==> config.mk <==
export PLATFORM = asap7
export DESIGN_NAME = deshifter_flat
export DESIGN_NICKNAME = d
export VERILOG_FILES = /design/src/rtl/deshifter_if.sv /design/src/rtl/deshifter.sv /design/src/flat_wrapper.sv
export SDC_FILE = /design/constraint.sdc
export NUM_CORES = 1
export LEC_CHECK = 0
export ABC_AREA = 1
export BUFFER_PORTS_ARGS = -buffer_cell BUFx4_ASAP7_75t_R
export CAP_MARGIN = 10
export CORE_MARGIN = 1.5
export CORE_UTILIZATION = 30
export CORNER = BC
export CTS_CLUSTER_SIZE = 12
export DETAILED_ROUTE_END_ITERATION = 8
export GPL_ROUTABILITY_DRIVEN = 0
export PLACE_DENSITY = 0.6
export SYNTH_ARGS = -nofsm -noshare
export SYNTH_HDL_FRONTEND = slang
export SYNTH_SLANG_ARGS = --single-unit
==> constraint.sdc <==
# times in ps, capacitances in fF
create_clock -name clk -period 165 [get_ports clk]
set_clock_uncertainty 20 [all_clocks]
set_input_delay 8.25 -clock clk [delete_from_list [all_inputs] [get_ports clk]]
set_output_delay 8.25 -clock clk [all_outputs]
set_load 1 [all_outputs]
==> src/rtl/deshifter_if.sv <==
// deshifter_if: serial-in / word-out bundle for the deshifter receiver.
// Latency: none; wires only.
// Backpressure: valid/ready on the word side; the serial side has no backpressure.
// With DESHIFTER_DIFF_CHECK_EN defined the bundle also carries the sin_n complement line.
// The master modport is the receiver itself; the slave modport is the link driver plus consumer.
interface deshifter_if #(parameter int WIDTH = 8);
   logic             sin;
`ifdef DESHIFTER_DIFF_CHECK_EN
   logic             sin_n;
`endif
   logic             sin_en;
   logic [WIDTH-1:0] dout;
   logic             valid;
   logic             ready;
   logic             busy;
   logic             overrun;
   logic             frame_err;
   logic             line_err;
   logic             clr_err;

`ifdef DESHIFTER_DIFF_CHECK_EN
   modport master (
      input  sin, sin_n, sin_en, ready, clr_err,
      output dout, valid, busy, overrun, frame_err, line_err
   );
   modport slave (
      output sin, sin_n, sin_en, ready, clr_err,
      input  dout, valid, busy, overrun, frame_err, line_err
   );
`else
   modport master (
      input  sin, sin_en, ready, clr_err,
      output dout, valid, busy, overrun, frame_err, line_err
   );
   modport slave (
      output sin, sin_en, ready, clr_err,
      input  dout, valid, busy, overrun, frame_err, line_err
   );
`endif
endinterface

==> src/rtl/deshifter.sv <==
// deshifter: LSB-first serial-to-parallel receiver with a one-word valid/ready holding register.
// Latency: dout/valid update on the edge that samples the last bit of a word.
// Backpressure: none on the serial side; a word completing into a full, unconsumed holding register is dropped and sets overrun.
// Optional feature: DESHIFTER_DIFF_CHECK_EN adds sin_n and the sticky line_err check (sin == sin_n on a sampled bit).
module deshifter #(
   parameter int WIDTH = 8
) (
   input  logic        clk,
   input  logic        reset,
   deshifter_if.master bus
);

   localparam int            CW   = $clog2(WIDTH);
   localparam logic [CW-1:0] LAST = CW'(WIDTH - 1);

   typedef enum logic {IDLE, SHIFT} state_t;

   state_t           state, state_nxt;
   logic [WIDTH-1:0] sr, sr_nxt;
   logic [CW-1:0]    cnt, cnt_nxt;
   logic [WIDTH-1:0] shifted;
   logic             word_done;
   logic             frame_evt;
   logic             load;
   logic             overrun_evt;

   logic [WIDTH-1:0] dout_q;
   logic             valid_q;
   logic             overrun_q;
   logic             frame_q;

   // New bit enters at the top so the first bit of a word ends up in bit 0.
   assign shifted = {bus.sin, sr[WIDTH-1:1]};

   // Assembly state: FSM, shift register and bit counter.
   always_ff @(posedge clk) begin
      if (reset) begin
         state <= IDLE;
         sr    <= '0;
         cnt   <= '0;
      end else begin
         state <= state_nxt;
         sr    <= sr_nxt;
         cnt   <= cnt_nxt;
      end
   end

   // Next-state: start on the first qualified bit, complete on bit WIDTH-1, abort when sin_en drops mid-word.
   always_comb begin
      state_nxt = state;
      sr_nxt    = sr;
      cnt_nxt   = cnt;
      word_done = 1'b0;
      frame_evt = 1'b0;
      case (state)
         IDLE: begin
            if (bus.sin_en) begin
               sr_nxt    = shifted;
               cnt_nxt   = CW'(1);
               state_nxt = SHIFT;
            end
         end
         SHIFT: begin
            if (bus.sin_en) begin
               if (cnt == LAST) begin
                  // The completed word is taken straight from 'shifted'; sr restarts clean.
                  word_done = 1'b1;
                  sr_nxt    = '0;
                  cnt_nxt   = '0;
                  state_nxt = IDLE;
               end else begin
                  sr_nxt  = shifted;
                  cnt_nxt = cnt + 1'b1;
               end
            end else begin
               // Partial word is discarded; the holding register is untouched.
               frame_evt = 1'b1;
               sr_nxt    = '0;
               cnt_nxt   = '0;
               state_nxt = IDLE;
            end
         end
         default: begin
            state_nxt = IDLE;
            sr_nxt    = '0;
            cnt_nxt   = '0;
         end
      endcase
   end

   // A completed word is accepted if the slot is empty or being drained on this same edge.
   assign load        = word_done && (!valid_q || bus.ready);
   assign overrun_evt = word_done && valid_q && !bus.ready;

   // Holding register: load on completion, clear valid on consumption.
   always_ff @(posedge clk) begin
      if (reset) begin
         dout_q  <= '0;
         valid_q <= 1'b0;
      end else if (load) begin
         dout_q  <= shifted;
         valid_q <= 1'b1;
      end else if (valid_q && bus.ready) begin
         valid_q <= 1'b0;
      end
   end

   // Sticky overrun/frame flags; a set event on the same edge beats clr_err.
   always_ff @(posedge clk) begin
      if (reset) begin
         overrun_q <= 1'b0;
         frame_q   <= 1'b0;
      end else begin
         if (overrun_evt)
            overrun_q <= 1'b1;
         else if (bus.clr_err)
            overrun_q <= 1'b0;

         if (frame_evt)
            frame_q <= 1'b1;
         else if (bus.clr_err)
            frame_q <= 1'b0;
      end
   end

`ifdef DESHIFTER_DIFF_CHECK_EN
   logic line_q;
   logic line_evt;

   // Equal true/complement levels on a sampled bit indicate a broken pair; data still comes from sin.
   assign line_evt = bus.sin_en && (bus.sin == bus.sin_n);

   // Sticky line error flag; set beats clr_err.
   always_ff @(posedge clk) begin
      if (reset)
         line_q <= 1'b0;
      else if (line_evt)
         line_q <= 1'b1;
      else if (bus.clr_err)
         line_q <= 1'b0;
   end

   assign bus.line_err = line_q;
`else
   assign bus.line_err = 1'b0;
`endif

   assign bus.dout      = dout_q;
   assign bus.valid     = valid_q;
   assign bus.busy      = (state == SHIFT);
   assign bus.overrun   = overrun_q;
   assign bus.frame_err = frame_q;

endmodule

==> src/flat_wrapper.sv <==
// flat-port wrapper written by rule: the top's interface ports become plain ports
module deshifter_flat 
#(
   parameter int WIDTH = 8
)
  (clk, reset, bus_sin, bus_sin_en, bus_ready, bus_clr_err, bus_dout, bus_valid, bus_busy, bus_overrun, bus_frame_err, bus_line_err);
  deshifter_if #(.WIDTH(WIDTH)) bus_i ();
  input  logic clk;
  input  logic reset;
  input wire logic [$bits(bus_i.sin)-1:0] bus_sin;
  input wire logic [$bits(bus_i.sin_en)-1:0] bus_sin_en;
  input wire logic [$bits(bus_i.ready)-1:0] bus_ready;
  input wire logic [$bits(bus_i.clr_err)-1:0] bus_clr_err;
  output wire logic [$bits(bus_i.dout)-1:0] bus_dout;
  output wire logic [$bits(bus_i.valid)-1:0] bus_valid;
  output wire logic [$bits(bus_i.busy)-1:0] bus_busy;
  output wire logic [$bits(bus_i.overrun)-1:0] bus_overrun;
  output wire logic [$bits(bus_i.frame_err)-1:0] bus_frame_err;
  output wire logic [$bits(bus_i.line_err)-1:0] bus_line_err;
  assign bus_i.sin = bus_sin;
  assign bus_i.sin_en = bus_sin_en;
  assign bus_i.ready = bus_ready;
  assign bus_i.clr_err = bus_clr_err;
  assign bus_dout = bus_i.dout;
  assign bus_valid = bus_i.valid;
  assign bus_busy = bus_i.busy;
  assign bus_overrun = bus_i.overrun;
  assign bus_frame_err = bus_i.frame_err;
  assign bus_line_err = bus_i.line_err;
  deshifter #(.WIDTH(WIDTH)) u_core (.clk(clk), .reset(reset), .bus(bus_i));
endmodule
==> asap7_excerpts/config.mk <==
# Some lines of asap7/config.mk
# A value set with ?= is a default, which the design's own settings replace.
export DONT_USE_CELLS          = *x1p*_ASAP7* *xp*_ASAP7*
export DONT_USE_CELLS          += SDF* ICG*
export IO_PLACER_H             ?= M4
export IO_PLACER_V             ?= M5
export PLACE_DENSITY ?= 0.60
export MIN_ROUTING_LAYER       ?= M2
export MIN_CLK_ROUTING_LAYER   ?= M4
export MAX_ROUTING_LAYER       ?= M7
==> asap7_excerpts/tech.lef <==
# Some lines of asap7/lef/asap7_tech_1x_201209.lef
LAYER M1
  TYPE ROUTING ;
  DIRECTION VERTICAL ;
  PITCH 0.036 ;
  WIDTH 0.018 ;
END M1
LAYER M2
  TYPE ROUTING ;
  DIRECTION HORIZONTAL ;
  WIDTH 0.018 ;
  PITCH 0.045 0.036 ;
END M2
LAYER M3
  TYPE ROUTING ;
  DIRECTION VERTICAL ;
  PITCH 0.036 ;
  WIDTH 0.018 ;
END M3
LAYER M4
  TYPE ROUTING ;
  DIRECTION HORIZONTAL ;
  PITCH 0.048 ;
  WIDTH 0.024 ;
END M4
LAYER M5
  TYPE ROUTING ;
  DIRECTION VERTICAL ;
  PITCH 0.048 ;
  WIDTH 0.024 ;
END M5
LAYER M6
  TYPE ROUTING ;
  DIRECTION HORIZONTAL ;
  PITCH 0.064 ;
  WIDTH 0.032 ;
END M6
LAYER M7
  TYPE ROUTING ;
  DIRECTION VERTICAL ;
  PITCH 0.064 ;
  WIDTH 0.032 ;
  TYPE ROUTING ;
  DIRECTION VERTICAL ;
END M7
# Some lines of asap7/lef/asap7sc7p5t_28_R_1x_220121a.lef
SITE asap7sc7p5t
  CLASS CORE ;
  SIZE 0.054 BY 0.270 ;
END asap7sc7p5t
==> asap7_excerpts/setRC.tcl <==
# Some lines of asap7/setRC.tcl
# Resistance in kohm and capacitance in fF, per um of wire. Final timing uses extracted values instead.
set_layer_rc -layer M2 -resistance 4.62311E-02 -capacitance 1.84542E-01
set_layer_rc -layer M3 -resistance 3.63251E-02 -capacitance 1.53955E-01
set_layer_rc -layer M4 -resistance 2.03083E-02 -capacitance 1.89434E-01
set_layer_rc -layer M5 -resistance 1.93005E-02 -capacitance 1.71593E-01
set_layer_rc -layer M6 -resistance 1.18619E-02 -capacitance 1.76146E-01
set_layer_rc -layer M7 -resistance 1.25311E-02 -capacitance 1.47030E-01
set_wire_rc -signal -resistance 3.23151E-02 -capacitance 1.73323E-01
set_wire_rc -clock -resistance 5.13971E-02 -capacitance 1.44549E-01
==> asap7_excerpts/cells.lib <==
/* An excerpt, not the whole library; the values are those that the flow read. It holds, for a
   selection of cell families, the type with the most total area after synthesis of run 1. Some
   cells of the worst setup path after synthesis of run 1 are included. Some of that path's arcs
   have their delay table, with only the index points near the path's slews and loads. Units and
   nominal conditions, the same in each file, are given once. Everything else is left out. */
/* asap7/lib/NLDM/asap7sc7p5t_INVBUF_RVT_FF_nldm_220122.lib.gz */
library (asap7sc7p5t_INVBUF_RVT_FF_nldm_211120) {
  delay_model : table_lookup;
  capacitive_load_unit (1,ff);
  leakage_power_unit : "1pW";
  time_unit : "1ps";
  voltage_unit : "1V";
  input_threshold_pct_fall : 50;
  input_threshold_pct_rise : 50;
  nom_temperature : 0;
  nom_voltage : 0.77;
  output_threshold_pct_fall : 50;
  output_threshold_pct_rise : 50;
  slew_lower_threshold_pct_fall : 10;
  slew_lower_threshold_pct_rise : 10;
  slew_upper_threshold_pct_fall : 90;
  slew_upper_threshold_pct_rise : 90;
  operating_conditions (PVT_0P77V_0C) {
    process : 1;
    temperature : 0;
    voltage : 0.77;
  }
  lu_table_template (delay_template_7x7_x1) {
    variable_1 : input_net_transition;
    variable_2 : total_output_net_capacitance;
  }
  cell (BUFx12f_ASAP7_75t_R) {
    area : 0.26244;
    pin (Y) {
      direction : output;
      function : "A";
      timing () {
        related_pin : "A";
        timing_sense : positive_unate;
        timing_type : combinational;
        cell_rise (delay_template_7x7_x1) {
          index_1 ("10, 20, 40");
          index_2 ("5.76, 11.52");
          values ( \
            "13.2901, 15.1454", \
            "15.7783, 17.655", \
            "19.1883, 21.0962" \
          );
        }
      }
    }
    pin (A) {
      direction : input;
      capacitance : 2.60175;
    }
  }
  cell (INVx1_ASAP7_75t_R) {
    area : 0.04374;
    leakage_power () {
      value : 32.6162;
    }
    pin (Y) {
      direction : output;
      function : "!A";
    }
    pin (A) {
      direction : input;
      capacitance : 0.683716;
    }
  }
}
/* asap7/lib/NLDM/asap7sc7p5t_OA_RVT_FF_nldm_211120.lib.gz */
library (asap7sc7p5t_OA_RVT_FF_nldm_211120) {
  lu_table_template (delay_template_7x7_x1) {
    variable_1 : input_net_transition;
    variable_2 : total_output_net_capacitance;
  }
  cell (OAI21x1_ASAP7_75t_R) {
    area : 0.11664;
    leakage_power () {
      value : 91.5746;
    }
    pin (Y) {
      direction : output;
      function : "(!A1 * !A2) + (!B)";
      timing () {
        related_pin : "A2";
        timing_sense : negative_unate;
        timing_type : combinational;
        cell_fall (delay_template_7x7_x1) {
          index_1 ("5, 10, 20");
          index_2 ("0.72, 1.44, 2.88");
          values ( \
            "6.1407, 7.62529, 10.5357", \
            "7.03989, 8.62288, 11.5487", \
            "8.36556, 10.1542, 13.3661" \
          );
        }
      }
    }
    pin (A1) {
      direction : input;
      capacitance : 1.23921;
    }
    pin (A2) {
      direction : input;
      capacitance : 1.07892;
    }
    pin (B) {
      direction : input;
      capacitance : 1.37889;
    }
  }
}
/* asap7/lib/NLDM/asap7sc7p5t_SIMPLE_RVT_FF_nldm_211120.lib.gz */
library (asap7sc7p5t_SIMPLE_RVT_FF_nldm_250407) {
  lu_table_template (delay_template_7x7) {
    variable_1 : input_net_transition;
    variable_2 : total_output_net_capacitance;
  }
  cell (NAND3x2_ASAP7_75t_R) {
    area : 0.2916;
    pin (Y) {
      direction : output;
      function : "(!A) + (!B) + (!C)";
      timing () {
        related_pin : "A";
        timing_sense : negative_unate;
        timing_type : combinational;
        cell_rise (delay_template_7x7) {
          index_1 ("20, 40");
          index_2 ("2.88, 5.76, 11.52");
          values ( \
            "14.1875, 18.5609, 26.5269", \
            "18.5901, 24.2868, 33.3329" \
          );
        }
      }
    }
    pin (A) {
      direction : input;
      capacitance : 2.8911;
    }
    pin (B) {
      direction : input;
      capacitance : 2.82094;
    }
    pin (C) {
      direction : input;
      capacitance : 2.6173;
    }
  }
  cell (NOR2x2_ASAP7_75t_R) {
    area : 0.1458;
    cell_leakage_power : 91.7483;
    leakage_power () {
      value : 91.7483;
    }
    pin (Y) {
      direction : output;
      function : "(!A * !B)";
      timing () {
        related_pin : "B";
        timing_sense : negative_unate;
        timing_type : combinational;
        cell_rise (delay_template_7x7) {
          index_1 ("20, 40");
          index_2 ("1.44, 2.88, 5.76");
          values ( \
            "9.25752, 12.0381, 16.54", \
            "11.6423, 15.2468, 21.14" \
          );
        }
      }
    }
    pin (A) {
      direction : input;
      capacitance : 2.10831;
    }
    pin (B) {
      direction : input;
      capacitance : 2.22658;
    }
  }
  cell (NOR3x1_ASAP7_75t_R) {
    area : 0.16038;
    pin (Y) {
      direction : output;
      function : "(!A * !B * !C)";
      timing () {
        related_pin : "C";
        timing_sense : negative_unate;
        timing_type : combinational;
        cell_fall (delay_template_7x7) {
          index_1 ("20, 40");
          index_2 ("1.44, 2.88, 5.76");
          values ( \
            "15.9371, 19.5794, 26.5266", \
            "20.7894, 25.2913, 32.9213" \
          );
        }
      }
    }
    pin (A) {
      direction : input;
      capacitance : 1.43523;
    }
    pin (B) {
      direction : input;
      capacitance : 1.39649;
    }
    pin (C) {
      direction : input;
      capacitance : 1.3572;
    }
  }
}
/* asap7/lib/NLDM/asap7sc7p5t_SEQ_RVT_FF_nldm_220123.lib */
library (asap7sc7p5t_SEQ_RVT_FF_nldm_220123) {
  lu_table_template (delay_template_7x7) {
    variable_1 : input_net_transition;
    variable_2 : total_output_net_capacitance;
  }
  cell (DFFHQNx1_ASAP7_75t_R) {
    area : 0.2916;
    leakage_power () {
      value : 150.698;
    }
    pin (QN) {
      direction : output;
      function : "IQN";
      timing () {
        related_pin : "CLK";
        timing_sense : non_unate;
        timing_type : rising_edge;
        cell_rise (delay_template_7x7) {
          index_1 ("5, 10");
          index_2 ("1.44, 2.88, 5.76");
          values ( \
            "37.0862, 42.5329, 51.6495", \
            "38.6193, 44.0722, 53.2093" \
          );
        }
      }
    }
    pin (CLK) {
      direction : input;
      capacitance : 0.52201;
    }
    pin (D) {
      direction : input;
      capacitance : 0.62135;
    }
    ff (IQN,IQNN) {
      clocked_on : "CLK";
      next_state : "!D";
    }
  }
}
* Word-level counts from Yosys, hierarchy flattened
Cells that the tools add are included.
Storage, ports and cells: register bits 23, input port bits 6, output and inout bits 13, word-level logic and storage cells 43
Cells by class: add/sub/neg operators 1, equality and inequality tests 2, mux-type cells 22, bitwise gates (word level) 1, reduce and logical (&&, ||, !) cells 10
Operators with widths (count):
- $mux 8 | 3
- $pmux 8 s2 | 1
- $mux 1 | 13
- $mux 3 | 3
- $pmux 3 s2 | 1
- $reduce_bool 2->1 | 3
- $logic_and 1x1->1 | 4
- $add 3x1->3 const B | 1
- $eq 3x3->1 const B | 1
- $logic_not 1->1 | 2
- $ne 2x2->1 const B | 1
- $pmux 1 s2 | 1
- $logic_or 1x1->1 | 1
- $not 1->1 | 1

* Depth between registers and ports, before layout
Gate-level depths: netlist of run 1.
depth in word-level cells 7, mapped depth 7, mapped depth without buffers 6

* Worst setup path after synthesis of run 1
No wires, ideal clock.
path type register to register, start register u_core.cnt[2], end register u_core.dout_q[0] (netlist: u_core.bus.dout[0]), arrival 128.9 ps, setup slack 0.7 ps, cell stages (with the launch flop) 6, period minus slack after synthesis 164.3 ps, cell sequence DFFHQNx1 NOR3x1 NAND3x2 BUFx12f OAI21x1 NOR2x2
On the way: cells in the longest elaborated chain, start to end 5
Ends and longest elaborated chain:
- start, declared | line deshifter.sv:20 | logic [CW-1:0] cnt, cnt_nxt;
- start signal, assigned | line deshifter.sv:44 | cnt <= cnt_nxt;
- $eq 3x3->1 | line deshifter.sv:65 | if (cnt == LAST) begin
- $mux 1 | line deshifter.sv:65
- $mux 1 | line deshifter.sv:64 | if (bus.sin_en) begin
- $mux 1 | line deshifter.sv:55 | case (state)
- $logic_and 1x1->1 | line deshifter.sv:92 | assign load = word_done && (!valid_q || bus.ready);
- end signal, assigned | line deshifter.sv:101 | dout_q <= shifted;
- end, declared | line deshifter.sv:27 | logic [WIDTH-1:0] dout_q;
Every way passes these cells. A chain may end at the register's enable or synchronous reset.

* Worst setup path in the final report of run 1
start register u_core.state (netlist: u_core.bus.busy), end output port bus_busy
RTL lines:
- start, declared | line deshifter.sv:18 | state_t state, state_nxt;
- start signal, assigned | line deshifter.sv:42 | state <= state_nxt;
- end, declared | line flat_wrapper.sv:16 | output wire logic [$bits(bus_i.busy)-1:0] bus_busy;
No word-level cell between the ends.

* Use of the excerpt's cells after synthesis of run 1
Cells by type:
- DFFHQNx1 | count 22, total area 6.415 um^2
- OAI21x1 | count 17, total area 1.983 um^2
- NOR2x2 | count 9, total area 1.312 um^2
- INVx1 | count 22, total area 0.962 um^2
- NAND3x2 | count 1, total area 0.292 um^2
- BUFx12f | count 1, total area 0.262 um^2
- NOR3x1 | count 1, total area 0.160 um^2
- types not in the excerpt (18) | count 44, total area 4.272 um^2
- all cells | count 117, total area 15.659 um^2

* Worst setup path after synthesis of run 1, arc by arc
No wires, ideal clock.
Launch: path type register to register, launch clock arrival 0.0 ps
Arc by arc:
- DFFHQNx1 | pins CLK->QN, transitions rise->rise, input transition 0.0 ps, fanout 4, output load 4.19 fF, arc delay 45.1 ps
- NOR3x1 | pins C->Y, transitions rise->fall, input transition 33.2 ps, fanout 2, output load 3.50 fF, arc delay 25.0 ps
- NAND3x2 | pins A->Y, transitions fall->rise, input transition 30.1 ps, fanout 7, output load 5.99 fF, arc delay 21.8 ps
- BUFx12f | pins A->Y, transitions rise->rise, input transition 28.6 ps, fanout 10, output load 10.88 fF, arc delay 18.9 ps
- OAI21x1 | pins A2->Y, transitions rise->fall, input transition 10.6 ps, fanout 1, output load 2.22 fF, arc delay 10.3 ps
- NOR2x2 | pins B->Y, transitions fall->rise, input transition 20.8 ps, fanout 1, output load 0.62 fF, arc delay 7.8 ps
At the end point: arrival 128.9 ps, required time 129.6 ps, setup slack 0.7 ps

==> results of run 1 <==
-- power groups by stage --
| stage | combinational [mW] | clock, mW | sequential (mW) |
|---|---|---|---|
| final | 0.0455 | 0.0947 | 0.205 |
| after global routing | 0.0476 | 0.102 | 0.206 |
| after CTS | 0.0437 | 0.0967 | 0.205 |
| after detailed placement | 0.0354 | 0 | 0.213 |
| after global placement | 0.0351 | 0 | 0.213 |
| after floorplan | 0.0285 | 0 | 0.213 |
-- metrics by stage --
stage | worst slack (ps) | instances | instance area (sq um) | hold slack (ps)
after global routing | 0.139 | 206 | 20.3 | 6.69
after global placement | 6.47 | 185 | 18.6 | 7.57
after floorplan | 0.724 | 117 | 15.7 | -10.5
after CTS | 0.661 | 204 | 20.0 | 6.39
after detailed placement | 3.48 | 185 | 18.6 | 7.70
final | 3.45 | 206 | 20.3 | 6.93
-- cells in the mapped netlist --
| cell type | number | area (sq um) |
|---|---|---|
| BUFx12f | 1 | 0.262 |
| BUFx6f | 1 | 0.146 |
| NAND2x1 | 5 | 0.437 |
| AO21x1 | 2 | 0.175 |
| NAND3x2 | 1 | 0.292 |
| INVx2 | 2 | 0.117 |
| INVx1 | 22 | 0.962 |
| AOI21x1 | 2 | 0.233 |
| AND2x4 | 2 | 0.292 |
| AND3x1 | 1 | 0.0875 |
| NOR3x1 | 1 | 0.160 |
| OAI21x1 | 17 | 1.98 |
| INVx6 | 1 | 0.117 |
| DFFHQNx1 | 22 | 6.42 |
| OA211x2 | 1 | 0.117 |
| NOR2x1 | 3 | 0.262 |
| BUFx3 | 3 | 0.262 |
| OR4x2 | 7 | 0.816 |
| OR2x2 | 1 | 0.0875 |
| OA21x2 | 2 | 0.204 |
| OR2x4 | 1 | 0.117 |
| NOR2x2 | 9 | 1.31 |
| AND2x2 | 7 | 0.612 |
| BUFx2 | 2 | 0.146 |
| TIELOx1 | 1 | 0.0437 |
-- kinds of logic (layout without fill, tap and decap cells) --
family	Yosys count	count (layout)	share of synthesized area [%]
other cells	1	1	0.279
buf+inv	32	69	12.8
simple gates	38	38	28.6
compound gates	24	24	17.3
flops	22	22	41.0
-- timing repair --
| action | CTS | global route |
|---|---|---|
| gates resized for setup | 1 | 2 |
| setup endpoints to repair | 1 | 9 |
| endpoints found under the hold margin | 18 | 0 |
| setup buffers | 1 | 2 |
| hold buffers | 14 | 0 |
-- worst max-delay path by stage --
stage / from / slack, ps / cells past startpoint / end
global placement: u_core.bus.busy / 6 / 4 / u_core.bus.dout[6]
CTS: u_core.bus.busy / 0.7 / 3 / bus_busy
detailed placement: u_core.bus.busy / 3 / 4 / u_core.bus.dout[5]
floorplan: u_core.cnt[2] / 0.7 / 5 / u_core.bus.dout[0]
finish: u_core.bus.busy / 3 / 3 / bus_busy
global route: u_core.bus.busy / 0.1 / 3 / bus_busy
-- registers in the layout, summed over array words and instances, names as in the netlist --
register / flops
u_core.cnt: 3
u_core.bus.frame_err: 1
u_core.bus.valid: 1
u_core.bus.overrun: 1
u_core.bus.dout: 8
u_core.sr: 7
u_core.bus.busy: 1
-- layer usage --
layer | wire length, um | GRT usage, % | vias up
M7 | 0 | 0 | -
M6 | 0 | 0 | 0
M5 | 14 | 2.06 | 0
M4 | 10 | 0.717 | 15
M3 | 134 | 7.00 | 35
M2 | 93 | 5.94 | 512
M1 | - | - | 431
-- cells in the final DEF (no fill, tap or decap), drive strengths merged, types with 5 or more instances in the layout --
cell / synthesis / layout
AND2: 9 / 9
BUF: 7 / 43
DFFHQN: 22 / 22
INV: 25 / 26
NAND2: 5 / 5
NOR2: 12 / 12
OAI21: 17 / 17
OR4: 7 / 7
-- worst min-delay path, delay by kind of cell --
family / cells / cell delay [ps]
AO/OA/AOI/OAI: 1 / 8
buffers and inverters: 4 / 59
-- cell type report --
class                      instances  area share [%]
timing repair buffer              40            17.8
clock inverter                     1           0.360
multi-input combinational         62            35.5
sequential                        22            31.7
inverter                          25            5.90
tie                                1           0.216
tap                               52            7.48
clock buffer                       3            1.08
==> results, run 1 <==
- The run finished with clean final reports.
- The first global-routing pass estimated 422 um of wire.
- Dividing the final minimum period by the clock period gives between 90% and 100%.
- For the worst setup path, the data arrival time is around 130 ps.
- Adding up every negative setup slack in the final design gives 0 ps.
- The number of failing setup endpoints in the final timing report is 0.
- The height of the die is slightly above 10 um.
- The type of the most critical hold path is input pin to flip-flop.
- Static timing analysis puts the maximum clock frequency at 6190 MHz.
- The residual antenna-violating net count after detailed routing is 0.
- Global routing used between 3 and 4% of the available tracks across all layers.
- TritonCTS built the clock tree.
- The width of the die is just over 10 um.
- The slowest stage of the critical path is the DFFHQNx2 cell.
- For this run, the number of Yosys warnings is 1.
- The count of state elements after synthesis is 22.
- The total clock buffers created by CTS is 3.
- The maximum number of buffers from clock root to sink is 2.
- The signal on the critical path passes through INVx2 -> BUFx6f -> BUFx4.
- In the final layout, the multi-input gates occupy between 7 and 8 sq um.
- The part of the total power dissipated in the clock network is a little over a quarter.
- The worst setup path is launched from a flip-flop.
- After floorplanning, the core was sized to cover a little over 50 sq um.
- The fraction of power consumed by sequential logic is 59.4%.
- The path with the worst hold slack has its endpoint at u_core.bus.overrun.
- The cell area that synthesis handed to floorplanning was ~16 sq um.
- The first detailed-routing pass took 2 iterations.
- The storage element area is 6.43 sq um.
- The synthesis-to-finish area growth is 29.4%.
- Clock tree synthesis selected as its root buffer the cell BUFx2.
- Clock-pin slew was measured on the worst setup and hold paths at between 20 and 30 ps.
- Clock latency on the worst-skew pair, taken at its later pin, is 36 ps.
- The data required time at the worst endpoint is approximately 140 ps.
- CTS built an H-tree with a depth of 1.
- In this run the critical register-to-register path is captured at u_core.bus.dout[5].
- The final route contains 993 vias.
- Setup repair after global routing left no endpoint under its margin.
- The total number of placement rows is 26.
- The net switching fraction of the power is between 20% and 30%.
- The hold violation count in the final report is 0.
- The proportion of layout cells with a drive suffix above 1 is roughly half.
- The starting utilization of the core area is between 30 and 40%.
- Cells fill approximately 40% of the core in the end.
- In this run the static leakage power is between 10 and 15 nW.
- For this run the aggregate overflow at the end of global routing stands at 0.
- For flop-to-flop paths, the worst setup slack is around 7.3 ps.
- Wires add up to between 200 and 300 um.
- The number of different library cells used by synthesis comes to 25.
- The die covers around 100 sq um.
- The worst hold path begins at reset.
- The slew at the pin with the worst max-slew slack is ~61 ps.
- The share of total power in combinational logic is roughly an eighth.
- The worst register-to-register path begins at u_core.cnt[2].
- The cell-internal power is roughly 0.25 mW.
- The number of cells on the worst hold path is 5.
- The longest individual stage delay on the worst path is between 50 and 60 ps.
- The power per standard cell area is 17100 mW/mm^2.
- The total number of nets in the final design is 161.
- The worst pin sits at a relative slew slack of between 80 and 90%.
- The total count of max-transition violations in the final report is 0.
- The maximum number of pins on one net before global-route repair is 17.
- After the first detailed-routing iteration, the DRC count stood at 12.
- Sequential cells were found to cover between 40% and 50% of the synthesized design area.
- The number of buffers and inverters on the critical path is 3.
- The cell count after synthesis is 117.
- The power after layout is about 0.35 mW.
- The number of nets in the synthesized netlist is roughly 120.
- The synthesized area divided by synthesized cell count is between 0.1 and 0.15 sq um.
- After detailed routing, the average wire length per cell comes to between 1 and 1.5 um.
- The number of input and output port buffers inserted is 17.
- For this run, design rule violations remaining after detail routing come to 0.
- The number of vias per cell after detailed routing is around 4.8.
- The worst setup path is captured at a primary output.
- Of all nets on the critical path, the largest fanout is 7.
- The clock sink count is 22.
- The critical path's top delay family is flip-flops.
- Across the VDD grid, the largest voltage drop is around 0.0036 V.
- Once detailed placement completed, the half-perimeter wirelength came to 194 um.
- For this design the total switching power over the nets is between 0.09 and 0.1 mW.
- The number of filler instances in the final layout is roughly 250.
- The final critical path time including I/O delays and setup is 162 ps.
- The count of cells along the worst register-to-register path is 4.
- Max-cap violations in this run came to 0.
- The startpoint-to-endpoint class of the critical path is flip-flop to primary output.
- 0 antenna diodes ended up in the layout.
- The via count of the first global-routing pass was between 1000 and 1500.
- The count of boundary I/O pins is 19.
(Power assumes the default switching activity.)
==> run 2: changes to the inputs <==
Settings changed: CELL_PAD_IN_SITES_DETAIL_PLACEMENT from default to 0, CELL_PAD_IN_SITES_GLOBAL_PLACEMENT from default to 1, PLACE_DENSITY 0.6 to 0.7.
==> results, run 2 (synthesis results as in run 1) <==
- The launch instance of the worst register-to-register path is u_core.bus.busy.
- The HPWL after detailed placement is 188 um (-3.1%).
- The finished layout cell area was 20.1 sq um (-0.65%).
- The reported max-cap violation count is 0 (unchanged).
- The source-to-sink clock delay at the later pin of the worst-skew pair is 35 ps (about the same).
- The destination of the worst register-to-register timing path is u_core.bus.dout[7].
- The maximum ir drop on the vdd rail was 0.00281 V (-22%).
- The post-placement worst setup slack was 3.48 ps (-0.00599 ps).
- The placed cell area is 18.6 sq um (unchanged).
- Setup repair after global routing could not meet its margin everywhere.
- The number of input and output port buffers inserted was 17 (unchanged).
- The height of the die is 10.2 um (unchanged).
- The kind of cell with the highest combined delay along the critical path is simple AND/OR/NAND/NOR gates.
- The standard cell core area was 50.4 sq um (unchanged).
- The total count of max-transition violations in the final report is 0 (unchanged).
- The peak fanout along the critical path is 16 (+9).
- The wire length on M2 is 97 um (+4.3%).
- The number of failing setup endpoints in the final timing report is 0 (unchanged).
- The critical path in this run is classified as flip-flop to flip-flop.
- The number of flip-flops under the largest register name is 8 (unchanged).
- The synthesis-to-finish area growth is 28.6%.
- The clock sink count was 22 (unchanged).
- The final critical path time including I/O delays and setup was 161 ps (-1.04 ps).
- STA classifies the critical path endpoint as a flip-flop.
- The longest individual stage delay on the worst path is 52 ps (about the same).
- The leakage power total is 12.3 nW (-1.2%).
- The slew at the pin with the worst max-slew slack is 61.6 ps (+0.696 ps).
- The data required time at the worst endpoint is 173 ps (+36 ps).
- The overall via count from detail_route is 972 (-2.1%).
- The type of the most critical hold path is input pin to flip-flop.
- The run finished with clean final reports.
- The initial detailed-routing violation count is 24 (+12).
- The M4 wire length is 9 um (-10%).
- The count of cells along the worst register-to-register path is 4 (unchanged).
- The maximum achievable frequency came to 6230 MHz (+0.65%).
- The master of the slowest instance on the critical path is DFFHQNx1.
- The portion of the clock cycle consumed by the worst path in the final layout is 97.3% (-0.63 points).
- The storage element area is 6.42 sq um (-0.23%).
- The count of boundary I/O pins came to 19 (unchanged).
- The via count of the first global-routing pass is 988 (-3.8%).
- The global-route congestion overflow total came to 0 (unchanged).
- The number of filler instances in the final layout was 273 (+11%).
- The worst max-slew margin expressed relative to the limit was 80.8% (-0.22 points).
- The number of search-and-repair iterations in the first detailed-routing pass is 2 (unchanged).
- The power after layout is 0.350 mW (+1.4%).
- The mean routed wirelength per cell is 1.17 um (-4.2%).
- The number of vias per cell after detailed routing is 4.76 (-1.2%).
- The total number of placement rows is 26 (unchanged).
- For hold timing, the worst endpoint is u_core.bus.frame_err.
- The most numerous cell type found on the critical path is NOR2x2.
- CTS placed an instance of BUFx2 at the clock tree root.
- The maximum number of buffers from clock root to sink is 2 (unchanged).
- The CTS clock-pin slew for the worst setup and hold paths is 26 ps (-2 ps).
- The total number of nets in the final design is 159 (-1.2%).
- The first-pass GRT wire length is 405 um (-4.0%).
- The proportion of layout cells with a drive suffix above 1 is 50.0% (-1.3 points).
- The number of diodes is 0 (unchanged).
- The count of buffering cells on the critical path with inverters included is 0 (-3).
- The final total negative setup slack is 0 ps (unchanged).
- The power per standard cell area is 17400 mW/mm^2 (+2.1%).
- The signal arrival time at the worst endpoint was 168 ps (+35 ps).
- The M3 layer wire length in the routed design is 120 um (-10%).
- The origin of the worst min-delay path is bus_sin_en.
- The slack of the worst reg-to-reg path is 4 ps (-3 ps).
- The final core utilization is 39.9% (-0.26 points).
- The maximum number of pins on one net before global-route repair is 17 (unchanged).
- The number of design rule violations left after detail routing is 0 (unchanged).
- The total global-route track usage was 3.13% (-0.11 points).
- The total clock buffers created by CTS was 3 (unchanged).
- The final wirelength is 239 um (-5.2%).
- The die outline area was 105 sq um (unchanged).
- The starting utilization of the core area is 31.1% (unchanged).
- The residual antenna-violating net count after detailed routing is 0 (unchanged).
- The H-tree level count came to 1 (unchanged).
- The critical path goes through NOR2x2 -> NAND3x2 -> OAI21x1 -> NOR2x2.
- The number of cells on the worst hold path is 5 (unchanged).
- The setup slack after layout is 4.48 ps (+1.04 ps).
- The hold violation count in the final report is 0 (unchanged).
- The CTS tree is done.
- The width of the die was 10.2 um (unchanged).
- The multi-input gate area in the final layout came to 7.19 sq um (unchanged).
- The kind of start point of the critical path is a flip-flop.
- In the layout the commonest cells are 22 x INVx1, 22 x DFFHQNx1, 17 x OAI21x1, 17 x BUFx2, 16 x BUFx4.
[run 2: changes by cell type in the layout (fill, tap and decap cells not counted)]
| cell | change |
|---|---|
| BUFx4 | -1 |
| DFFHQNx1 | +1 |
| BUFx4f | +2 |
| INVx3 | -1 |
| BUFx3 | -2 |
| DFFHQNx2 | -1 |
[run 2: routing by layer]
metal  up-vias  track usage (%)  part of all wire (%)
M1         427                -                     -
M2         497             6.32                    41
M3          32             6.30                    50
M4          16            0.717                   3.8
M5           0             1.90                   5.0
M6           0                0                     0
M7           -                0                     0
[run 2: power breakdown]
part	internal, mW	switching (mW)
clock	0.0394	0.0620
sequential	0.202	0.00280
combinational	0.0206	0.0233
total	0.262	0.0881
[run 2: worst reg2reg max path, stage by stage (launching register included)]
cell	delay [ps]
DFFHQNx1	52
NOR2x2	19
NAND3x2	34
OAI21x1	20
NOR2x2	8
[run 2: through the flow]
stage,hold WS [ps],std cells
after floorplan,-10.5,117
after global placement,7.66,185
after detailed placement,8.48,185
after CTS,0.739,204
after global routing,0.758,204
final,1.75,204
[run 2: area by class of cell]
| cell class | count | area share (%) |
|---|---|---|
| tie | 1 | 0.217 |
| tap | 52 | 7.53 |
| multi-input combinational | 62 | 35.7 |
| timing repair buffer | 38 | 17.1 |
| inverter | 25 | 5.94 |
| clock buffer | 4 | 1.67 |
| sequential | 22 | 31.9 |
[run 2: what timing repair did]
action,in CTS,in global routing
setup buffers,1,0
endpoints found under the hold margin,14,0
resized for setup,1,2
hold buffers,14,0
setup endpoints to repair,1,7
[run 2: worst max path at each step]
stage	start	to	slack (ps)	cells past startpoint
floorplan	u_core.cnt[2]	u_core.bus.dout[0]	0.7	5
global placement	u_core.bus.busy	u_core.bus.dout[0]	6	4
detailed placement	u_core.bus.busy	u_core.bus.dout[6]	3	4
CTS	u_core.bus.busy	bus_busy	1	3
global route	u_core.bus.busy	u_core.bus.dout[6]	-1	4
finish	u_core.bus.busy	u_core.bus.dout[7]	4	4
==> run 3: changes to the inputs <==
Settings changed: CTS_BUF_LIST from default to BUFx16f_ASAP7_75t_R.
==> results, run 3 (synthesis results as in run 1) <==
- The leakage power total is 12.9 nW (+4.6%).
- The die outline area is 105 sq um (unchanged).
- The origin of the worst min-delay path is bus_sin_en.
- The reported max-cap violation count is 0 (unchanged).
- The synthesis-to-finish area growth is 29.7%.
- The type of the most critical hold path is input pin to flip-flop.
- The global-route congestion overflow total is 0 (unchanged).
- The clock sink count is 22 (unchanged).
- The width of the die is 10.2 um (unchanged).
- The longest individual stage delay on the worst path is 42 ps (-10 ps).
- The final total negative setup slack is 0 ps (unchanged).
- The number of search-and-repair iterations in the first detailed-routing pass is 2 (unchanged).
- The H-tree level count is 1 (unchanged).
- The data required time at the worst endpoint was 169 ps (-3 ps).
- The proportion of layout cells with a drive suffix above 1 came to 47.9% (-2.1 points).
- In the layout the commonest cells are 22 x INVx1, 22 x DFFHQNx1, 17 x OAI21x1, 17 x BUFx4, 9 x NOR2x2.
- The startpoint-to-endpoint class of the critical path is flip-flop to flip-flop.
- The maximum number of buffers from clock root to sink came to 2 (unchanged).
- The setup slack after layout is 6.09 ps (+1.61 ps).
- The overall via count from detail_route is 935 (-3.8%).
- The signal arrival time at the worst endpoint came to 163 ps (-5 ps).
- The launch instance of the worst register-to-register path is u_core.cnt[0].
- In this run the clock root is driven by a BUFx16f.
- The count of boundary I/O pins is 19 (unchanged).
- The first-pass GRT wire length was 384 um (-5.2%).
- The number of flip-flops under the largest register name came to 8 (unchanged).
- The CTS tree is done.
- The portion of the clock cycle consumed by the worst path in the final layout is 96.3% (-0.98 points).
- The power after layout is 0.492 mW (+40%).
- Setup repair after global routing left no endpoint under its margin.
- The worst max-slew margin expressed relative to the limit came to 80.8% (about the same).
- The number of vias per cell after detailed routing was 4.72 (-0.89%).
- The critical path starts at u_core.cnt[0].
- Walking the worst path, the cells encountered are BUFx3 -> NOR2x1 -> NAND2x1 -> NOR2x1 -> NAND2x1 -> AOI21x1 -> BUFx2.
- The total count of max-transition violations in the final report is 0 (unchanged).
- The number of failing setup endpoints in the final timing report is 0 (unchanged).
- The starting utilization of the core area is 31.1% (unchanged).
- The residual antenna-violating net count after detailed routing is 0 (unchanged).
- The height of the die was 10.2 um (unchanged).
- The peak fanout along the critical path was 4 (-12).
- The CTS clock-pin slew for the worst setup and hold paths is 9 ps (-18 ps).
- The final wirelength is 229 um (-4.2%).
- The number of filler instances in the final layout came to 266 (-2.6%).
- The HPWL after detailed placement came to 188 um (unchanged).
- The standard cell core area is 50.4 sq um (unchanged).
- The via count of the first global-routing pass is 946 (-4.3%).
- The slowest stage of the critical path is the DFFHQNx1 cell.
- The final critical path time including I/O delays and setup was 159 ps (-1.61 ps).
- The hold violation count in the final report is 0 (unchanged).
- The number of input and output port buffers inserted came to 17 (unchanged).
- The post-placement worst setup slack is 3.48 ps (unchanged).
- The power per standard cell area is 24200 mW/mm^2 (+39%).
- The final core utilization is 40.3% (+0.35 points).
- The maximum ir drop on the vdd rail came to 0.00605 V (+120%).
- The initial detailed-routing violation count is 19 (-21%).
- The flow ran to the end, and the final reports show no timing, DRC or antenna violations.
- The mean routed wirelength per cell was 1.16 um (-1.3%).
- The maximum achievable frequency is 6290 MHz (+1.0%).
- The kind of start point of the critical path is a flip-flop.
- The quantity of gates resized following cts is 0 (-1).
- The source-to-sink clock delay at the later pin of the worst-skew pair is 29 ps (-7 ps).
- The number of design rule violations left after detail routing is 0 (unchanged).
- The total number of placement rows is 26 (unchanged).
- The total global-route track usage came to 2.95% (-0.18 points).
- The slew at the pin with the worst max-slew slack is 61.4 ps (-0.146 ps).
- The sort of element at the end of the critical path is a flip-flop.
- The total clock buffers created by CTS was 3 (unchanged).
- The maximum number of pins on one net before global-route repair is 17 (unchanged).
- The number of diodes was 0 (unchanged).
- The total number of nets in the final design came to 153 (-3.8%).
-- run 3: cell count changes in the layout (fill, tap and decap cells not counted), sizes merged --
cell  change
INV       +1
BUF       -7
-- run 3: area by class of cell --
class	count	area (sq um)	share of cell area, %
flip-flops and latches	22	6.42	31.6
clock buffers	3	0.962	4.74
inverters	25	1.20	5.89
repair buffers	32	2.93	14.4
clock inverters	1	0.0583	0.287
multi-input cells	62	7.19	35.4
tie cells	1	0.0437	0.215
well taps	52	1.52	7.47
-- run 3: per-layer routing --
layer,up-vias,global-route usage (%),wire length [um]
M7,-,0,0
M6,0,0,0
M5,0,1.77,12
M4,15,0.637,9
M3,33,6.05,114
M2,472,5.86,93
M1,415,-,-
-- run 3: worst paths after layout --
path | to | slack (ps) | cells past startpoint
hold / removal | u_core.sr[4] | 2 | 4
setup / recovery | u_core.bus.overrun | 6 | 7
setup reg to reg | u_core.bus.overrun | 6 | 7
hold reg to reg | u_core.sr[2] | 17 | 1
-- run 3: worst max-delay path, delay by kind of cell, from the launching register on --
family,cells,cell delay (ps)
AND/OR/NAND/NOR,4,52
flip-flops,1,42
AO/OA/AOI/OAI,1,7
buffers and inverters,2,33
-- run 3: where the power goes --
group          internal [mW]  switching, mW
sequential             0.206        0.00278
clock                  0.168         0.0772
combinational         0.0167         0.0219
total                  0.390          0.102
-- run 3: stage by stage --
step	hold slack [ps]	cell area, sq um	instances
detailed placement	8.48	18.6	185
floorplan	-10.5	15.7	117
finish	1.94	20.3	198
CTS	1.96	20.2	197
global route	2.96	20.3	198
global placement	7.66	18.6	185
-- run 3: what timing repair did --
action / in CTS / in global routing
endpoints found under the hold margin: 11 / 0
setup endpoints to repair: 0 / 1
hold buffers: 8 / 0
setup buffers: 0 / 1
